**config.mk**
```make
export PLATFORM = asap7
export DESIGN_NAME = systolic2x2_feeder
export DESIGN_NICKNAME = d
export VERILOG_FILES = /design/src/rtl/systolic_pkg.sv /design/src/rtl/systolic2x2_feeder.sv
export SDC_FILE = /design/constraint.sdc
export NUM_CORES = 1
export LEC_CHECK = 0
export ABC_AREA = 1
export BUFFER_PORTS_ARGS = -buffer_cell BUFx2_ASAP7_75t_R
export CAP_MARGIN = 10
export CORE_ASPECT_RATIO = 0.7
export CORE_MARGIN = 1.2
export CORE_UTILIZATION = 60
export CORNER = BC
export CTS_CLUSTER_DIAMETER = 40
export DETAILED_ROUTE_END_ITERATION = 7
export PLACE_DENSITY = 0.91
export SYNTH_ARGS = -nofsm -noshare
export SYNTH_HDL_FRONTEND = slang
export SYNTH_SLANG_ARGS = --single-unit
```
**constraint.sdc**
```tcl
# times in ps, capacitances in fF
create_clock -name clk -period 490 [get_ports clk]
set_input_delay 24.5 -clock clk [delete_from_list [all_inputs] [get_ports clk]]
set_output_delay 24.5 -clock clk [all_outputs]
set_load 5 [all_outputs]
```
**src/rtl/systolic_pkg.sv**
```systemverilog
// Shared definitions for the 2x2 systolic array and its operand feeder.
// Holds array geometry, feeder state encoding and matrix index helpers.
package systolic_pkg;

  localparam int N            = 2;
  localparam int DW_DEF       = 16;
  localparam int STREAM_BEATS = 2 * N - 1;

  typedef enum logic [1:0] {
    IDLE   = 2'd0,
    STREAM = 2'd1,
    DRAIN  = 2'd2,
    DONE   = 2'd3
  } fstate_t;

  // element index = row*2+col
  function automatic logic [1:0] midx(
    input logic r,
    input logic c
  );
    return {r, c};
  endfunction

endpackage

```
**src/rtl/systolic2x2_feeder.sv**
```systemverilog
// Stages 2x2 A/B operands and emits the skewed edge streams for systolic2x2.
// Define SYSTOLIC2X2_FEEDER_JOBCNT_EN to enable the saturating job counter.
module systolic2x2_feeder
  import systolic_pkg::*;
#(
  parameter int DW           = DW_DEF,
  parameter int DRAIN_CYCLES = 3
) (
  input  logic          clk,
  input  logic          rst,
  input  logic          wr_en,
  input  logic          wr_sel,
  input  logic [1:0]    wr_addr,
  input  logic [DW-1:0] wr_data,
  input  logic          start,
  output logic [DW-1:0] a_row0,
  output logic [DW-1:0] a_row1,
  output logic [DW-1:0] b_col0,
  output logic [DW-1:0] b_col1,
  output logic          feed_valid,
  output logic          clear_acc,
  output logic          busy,
  output logic          done,
  output logic [15:0]   job_count
);

  if (DRAIN_CYCLES < 1 || DRAIN_CYCLES > 15) begin : g_bad_drain
    $error("DRAIN_CYCLES must be in 1..15");
  end

  localparam logic [1:0] LAST_BEAT = 2'(STREAM_BEATS - 1);
  localparam logic [3:0] LAST_DRN  = 4'(DRAIN_CYCLES - 1);

  logic [DW-1:0] ma [4];
  logic [DW-1:0] mb [4];

  fstate_t    st, st_n;
  logic [1:0] step, step_n;
  logic [3:0] dcnt, dcnt_n;

  always_ff @(posedge clk) begin
    if (rst) begin
      st   <= IDLE;
      step <= '0;
      dcnt <= '0;
      for (int i = 0; i < 4; i++) begin
        ma[i] <= '0;
        mb[i] <= '0;
      end
    end else begin
      st   <= st_n;
      step <= step_n;
      dcnt <= dcnt_n;
      if (wr_en && st == IDLE) begin
        if (wr_sel) mb[wr_addr] <= wr_data;
        else        ma[wr_addr] <= wr_data;
      end
    end
  end

  always_comb begin
    st_n   = st;
    step_n = step;
    dcnt_n = dcnt;
    unique case (st)
      IDLE: begin
        if (start) begin
          st_n   = STREAM;
          step_n = '0;
        end
      end
      STREAM: begin
        if (step == LAST_BEAT) begin
          st_n   = DRAIN;
          dcnt_n = '0;
        end else begin
          step_n = step + 2'd1;
        end
      end
      DRAIN: begin
        if (dcnt == LAST_DRN) st_n = DONE;
        else                  dcnt_n = dcnt + 4'd1;
      end
      DONE: begin
        st_n   = IDLE;
        step_n = '0;
      end
      default: st_n = IDLE;
    endcase
  end

  // diagonal skew: row/col r lags by r beats
  always_comb begin
    a_row0 = '0;
    a_row1 = '0;
    b_col0 = '0;
    b_col1 = '0;
    if (st == STREAM) begin
      unique case (1'b1)
        (step == 2'd0): begin
          a_row0 = ma[midx(1'b0, 1'b0)];
          b_col0 = mb[midx(1'b0, 1'b0)];
        end
        (step == 2'd1): begin
          a_row0 = ma[midx(1'b0, 1'b1)];
          a_row1 = ma[midx(1'b1, 1'b0)];
          b_col0 = mb[midx(1'b1, 1'b0)];
          b_col1 = mb[midx(1'b0, 1'b1)];
        end
        (step == 2'd2): begin
          a_row1 = ma[midx(1'b1, 1'b1)];
          b_col1 = mb[midx(1'b1, 1'b1)];
        end
        default: ;
      endcase
    end
  end

  assign feed_valid = (st == STREAM);
  assign clear_acc  = (st == STREAM) && (step == 2'd0);
  assign busy       = (st != IDLE);
  assign done       = (st == DONE);

`ifdef SYSTOLIC2X2_FEEDER_JOBCNT_EN
  logic [15:0] jc;

  always_ff @(posedge clk) begin
    if (rst)                              jc <= '0;
    else if (st == DONE && jc != 16'hFFFF) jc <= jc + 16'd1;
  end

  assign job_count = jc;
`else
  assign job_count = 16'h0000;
`endif

endmodule

```
# Word-level counts from Yosys, hierarchy flattened

Memories as Yosys holds them, arrays and structs flattened.
Index checks and enable logic that the tools add are counted.

Equality and inequality tests: 11
Reduce and logical (&&, ||, !) cells: 12
Add/sub/neg operators: 2
Mux-type cells: 34

Operators with widths:

| kind                                                                   | number |
|---|---|
| 16-bit one-hot mux with 2 select lines                                 | 4 |
| 16-bit 2-to-1 mux                                                      | 6 |
| 16-bit OR reduction                                                    | 2 |
| 2-bit 2-to-1 mux                                                       | 7 |
| 1-bit 2-to-1 mux                                                       | 12 |
| 3-bit AND reduction                                                    | 3 |
| 4-bit 2-to-1 mux                                                       | 2 |
| 2-bit != test (second input constant)                                  | 4 |
| 2-bit one-hot mux with 4 select lines                                  | 1 |
| 4-bit one-hot mux with 2 select lines                                  | 1 |
| 2-bit equality test (second input constant)                            | 3 |
| 2-bit one-hot mux with 3 select lines                                  | 1 |
| 4-bit by 1-bit adder with 4-bit output (second input constant)         | 1 |
| 2-bit by 1-bit equality test with 1-bit output (second input constant) | 2 |
| 4-bit by 2-bit equality test with 1-bit output (second input constant) | 1 |
| 2-bit zero test                                                        | 2 |
| 2-bit nonzero test                                                     | 2 |
| 3-bit nonzero test                                                     | 1 |
| 2-bit by 1-bit adder with 2-bit output (second input constant)         | 1 |
| 1-bit logical AND                                                      | 2 |
| 2-bit by 1-bit != test with 1-bit output (second input constant)       | 1 |

Output and inout port bits: 84
Bits in writable memories: 128
Input port bits: 23
Memories kept: 2
Register bits: 8

Memory list:

| name | depth | width | rd ports | clocked after Yosys merged registers in | write ports | line                     | RTL |
|---|---|---|---|---|---|---|---|
| ma   | 4     | 16    | 4        | 0                                       | 4           | systolic2x2_feeder.sv:34 | `logic [DW-1:0] ma [4];` |
| mb   | 4     | 16    | 4        | 0                                       | 4           | systolic2x2_feeder.sv:35 | `logic [DW-1:0] mb [4];` |

# Depth between registers and ports, before layout

Depth after elaboration: 7
Depth in mapped cells: 10
Gate-level depth less buffers: 7

# Worst setup path before layout

Ideal clock, no wire load.

Kind: reg-to-output
From: reg st[1]
To: out a_row1[10]
Arrival time: 191.7 ps
Data required time: 465.5 ps
Path buffers: 2
Cell stages (with the launch flop): 8
Setup slack: 273.8 ps
Cell sequence: DFFHQNx1 > BUFx6f > INVx1 > NOR2x1 > AND3x1 > INVx1 > BUFx3 > OAI22x1

Longest elaborated chain between the ends: 2

RTL lines:

| item                                           | line                     | RTL |
|---|---|---|
| from (decl)                                    | systolic2x2_feeder.sv:37 | `fstate_t st, st_n;` |
| from (signal assigned)                         | systolic2x2_feeder.sv:51 | `st <= st_n;` |
| 2-bit by 1-bit equality test with 1-bit output | -                        |  |
| via feed_valid                                 | systolic2x2_feeder.sv:20 | `output logic feed_valid,` |
| 16-bit 2-to-1 mux                              | systolic2x2_feeder.sv:98 | `if (st == STREAM) begin` |
| to (decl)                                      | systolic2x2_feeder.sv:17 | `output logic [DW-1:0] a_row1,` |

The timed path passes the listed nets, and every way through them passes these cells.

# Final worst setup path

From: reg st[1]
To: out b_col1[9]

Longest elaborated chain between the ends: 2

RTL lines:

| item                                           | line                     | RTL |
|---|---|---|
| 2-bit by 1-bit equality test with 1-bit output | systolic2x2_feeder.sv:98 |  |
| 16-bit 2-to-1 mux                              | systolic2x2_feeder.sv:98 |  |
| to (decl)                                      | systolic2x2_feeder.sv:19 | `output logic [DW-1:0] b_col1,` |

Every way passes these cells.

==> results.json <==
{
  "ys_types": 29,
  "synth-adder-area-share_pct": 0,
  "place.gp.congestion": 0.536,
  "die-area_sq_um": 248,
  "synth_xor_area_share_pct": 0,
  "grt_pass1_vias": 6297,
  "synth_compound_area_share_pct": 25.5,
  "grt_use_total_pct": 10.1,
  "status": "finished, final reports clean",
  "cap_violations": 0,
  "dp.final_hpwl_microns": 1450,
  "post-place-ws_ps": 178,
  "worst-endpoint-arrival_ps": 367,
  "synth-seq-area-share_pct": 37.3,
  "fp.dieW_microns": 18.3,
  "yosys-top-cells-area": "DFFHQNx1 37%, NAND3x1 15%, OAI21x1 12%, OAI22x1 7.8%, INVx1 5.1%",
  "syn2layout_area_growth_pct": 11.1,
  "drive_above_1_share_pct": 21.7,
  "worst_pin_slew_ps": 170,
  "p_per_area_nw_per_um2": 8820,
  "ir_worst_vdd_mv": 4.31,
  "grt_pass1_wl_microns": 3220,
  "fin_crit_ps": 391,
  "slew_headroom_pct": 46.9,
  "min_path_type": "input port to flip-flop",
  "ys_seq_elements": 136,
  "grt_start_max_net_pins": 49,
  "ios": 107,
  "netlist_instances": 771,
  "final_util_pct": 69.1,
  "viasPerCell": 7.31,
  "post_cts_resized": 0,
  "wl_microns": 2050,
  "drc": 0,
  "drt_iter0_markers": 117,
  "finalPower_mw": 1.04,
  "core_area_sq_um": 171,
  "syn_area_sq_um": 106,
  "max_freq_ghz": 2.56,
  "port_buffers": 90,
  "crit_type": "flip-flop to output port",
  "root_buffer": "BUFx4",
  "start_kind": "flip-flop",
  "path_max_fanout": 33,
  "setup_violations": 0,
  "ctsLongestPathBuffers": 2,
  "htree_levels": 4,
  "cts_setup_buffers": 0,
  "yosysTopAreaCell": "DFFHQNx1",
  "start_util_pct": 62.2,
  "vias": 6877,
  "wl_per_cell_microns": 2.18,
  "rsz0062_at_grt": "false",
  "required_ps": 466,
  "grt_overflow": 0,
  "cp-end-kind": "output port",
  "layout.nets": 871,
  "syn_avg_cell_area_sq_um": 0.138,
  "yosys.area.top_type_share_pct": 37.3,
  "drtAntennaViolNets": 0,
  "clk_latency_ps": 62,
  "antenna_cells": 0,
  "finalCritPeriodShare_pct": 79.8,
  "num_rows": 40,
  "clkSinkCount": 136,
  "holdWs_ps": 0.875,
  "cts_tree": "done",
  "drv_slew": 0,
  "die_h_microns": 13.5,
  "fin_tns_setup_ps": 0,
  "synthSimpleGateAreaFrac_pct": 25.3,
  "hold_violations": 0,
  "leakage_nw": 68.6,
  "synth_comb_area_leader": "compound AO/OA/AOI/OAI gates",
  "clock_skew_ps": 4.22,
  "numCtsBuffers": 17,
  "first_pass_iters": 4,
  "clkTransAtPathRegs_ps": 13,
  "setup_ws_ps": 99.0,
  "ys_warn_count": 1
}
==> power breakdown <==
group          internal [mW]  switching (mW)  leakage [nW]
registers              0.433         0.00900          22.4
clock network          0.297           0.202          5.59
logic                 0.0232          0.0763          40.6
==> cell type report <==
class                   count  area (sq um)
clock buffers              21          4.80
clock inverters            11          1.78
fillers                   767          52.9
inverters                 127          5.64
multi-input cells         426          53.9
flip-flops and latches    136          39.7
well taps                  80          2.33
tie cells                  16         0.700
repair buffers            124          9.16
==> sequential cells by signal (all words and copies together), names as in the netlist <==
register	count
dcnt	4
ma	64
mb	64
st	2
step	2
==> cell usage after synthesis <==
| cell type | count |
|---|---|
| AND2x2 | 1 |
| AND3x1 | 3 |
| AND4x1 | 1 |
| AO21x1 | 1 |
| AO22x1 | 32 |
| AOI211x1 | 1 |
| AOI21x1 | 7 |
| BUFx2 | 50 |
| BUFx3 | 18 |
| BUFx4 | 1 |
| BUFx4f | 2 |
| BUFx5 | 2 |
| BUFx6f | 8 |
| DFFHQNx1 | 136 |
| INVx1 | 124 |
| INVx2 | 1 |
| INVx3 | 1 |
| INVx4 | 1 |
| NAND2x1 | 47 |
| NAND2x2 | 10 |
| NAND3x1 | 97 |
| NAND3x2 | 1 |
| NOR2x1 | 41 |
| NOR2x2 | 8 |
| OA21x2 | 5 |
| OAI21x1 | 111 |
| OAI22x1 | 57 |
| OR2x2 | 3 |
| TIELOx1 | 1 |
==> worst paths after layout <==
check,from,end,slack (ps),depth (start not counted)
worst max-delay path,st[1]$_SDFFE_PP0P_,b_col1[9],99,7
worst min-delay path,wr_data[2],ma[1][2]$_SDFFCE_PN0P_,0.9,4
worst max register to register,st[1]$_SDFFE_PP0P_,ma[0][12]$_SDFFCE_PN0P_,191,6
worst min register to register,mb[2][0]$_SDFFCE_PN0P_,mb[2][0]$_SDFFCE_PN0P_,35,1
==> routing by layer <==
layer	global-route usage, %	up-vias	wire length, microns
M7	0	-	0
M6	0	0	0
M5	3.25	0	72
M4	2.72	74	196
M3	18.9	414	953
M2	24.5	3730	824
M1	-	2659	-
==> logic make-up after synthesis <==
kind of cell           count (synthesis)
flip-flops                           136
other                                  1
buffers and inverters                208
AND/OR/NAND/NOR                      212
AO/OA/AOI/OAI                        214
==> layout by cell type (no fill, tap or decap) <==
master	netlist	routed
AND2x2	1	1
DFFHQNx1	136	136
CKINVDCx6p67	0	1
INVx6	0	4
AO21x1	1	1
NAND3x2	1	1
INVx5	0	1
AO22x1	32	32
INVx2	1	1
OA21x2	5	5
NOR2x2	8	8
OAI22x1	57	57
INVx1	124	124
AND4x1	1	1
CKINVDCx5p33	0	2
BUFx10	0	16
BUFx4	1	1
BUFx24	0	3
NAND3x1	97	97
OR2x2	3	3
BUFx3	18	3
BUFx4f	2	1
INVx3	1	4
NAND2x2	10	10
NOR2x1	41	41
INVx4	1	1
OAI21x1	111	111
NAND2x1	47	47
BUFx6f	8	1
AOI21x1	7	7
BUFx2	50	120
AOI211x1	1	1
TIELOx1	1	16
AND3x1	3	3
==> worst max-delay path, cell delays in order, from the launching register on <==
cell and delay, ps:
DFFHQNx1 64, INVx1 13, NOR2x1 17, AND3x1 72, INVx1 15, BUFx3 44
OAI22x1 19, BUFx2 24
==> repair_timing <==
item	in CTS	in global routing
endpoints found under the hold margin	90	15
hold buffers	21	9
setup endpoints to repair	0	0
==> stage by stage <==
step | instances | instance area [sq um]
2_1_floorplan | 786 | 107
3_3_place_gp | 879 | 109
3_5_place_dp | 879 | 109
4_1_cts | 932 | 117
5_1_grt | 941 | 118
6_report | 941 | 118
Power figures use the tool's default switching activity.
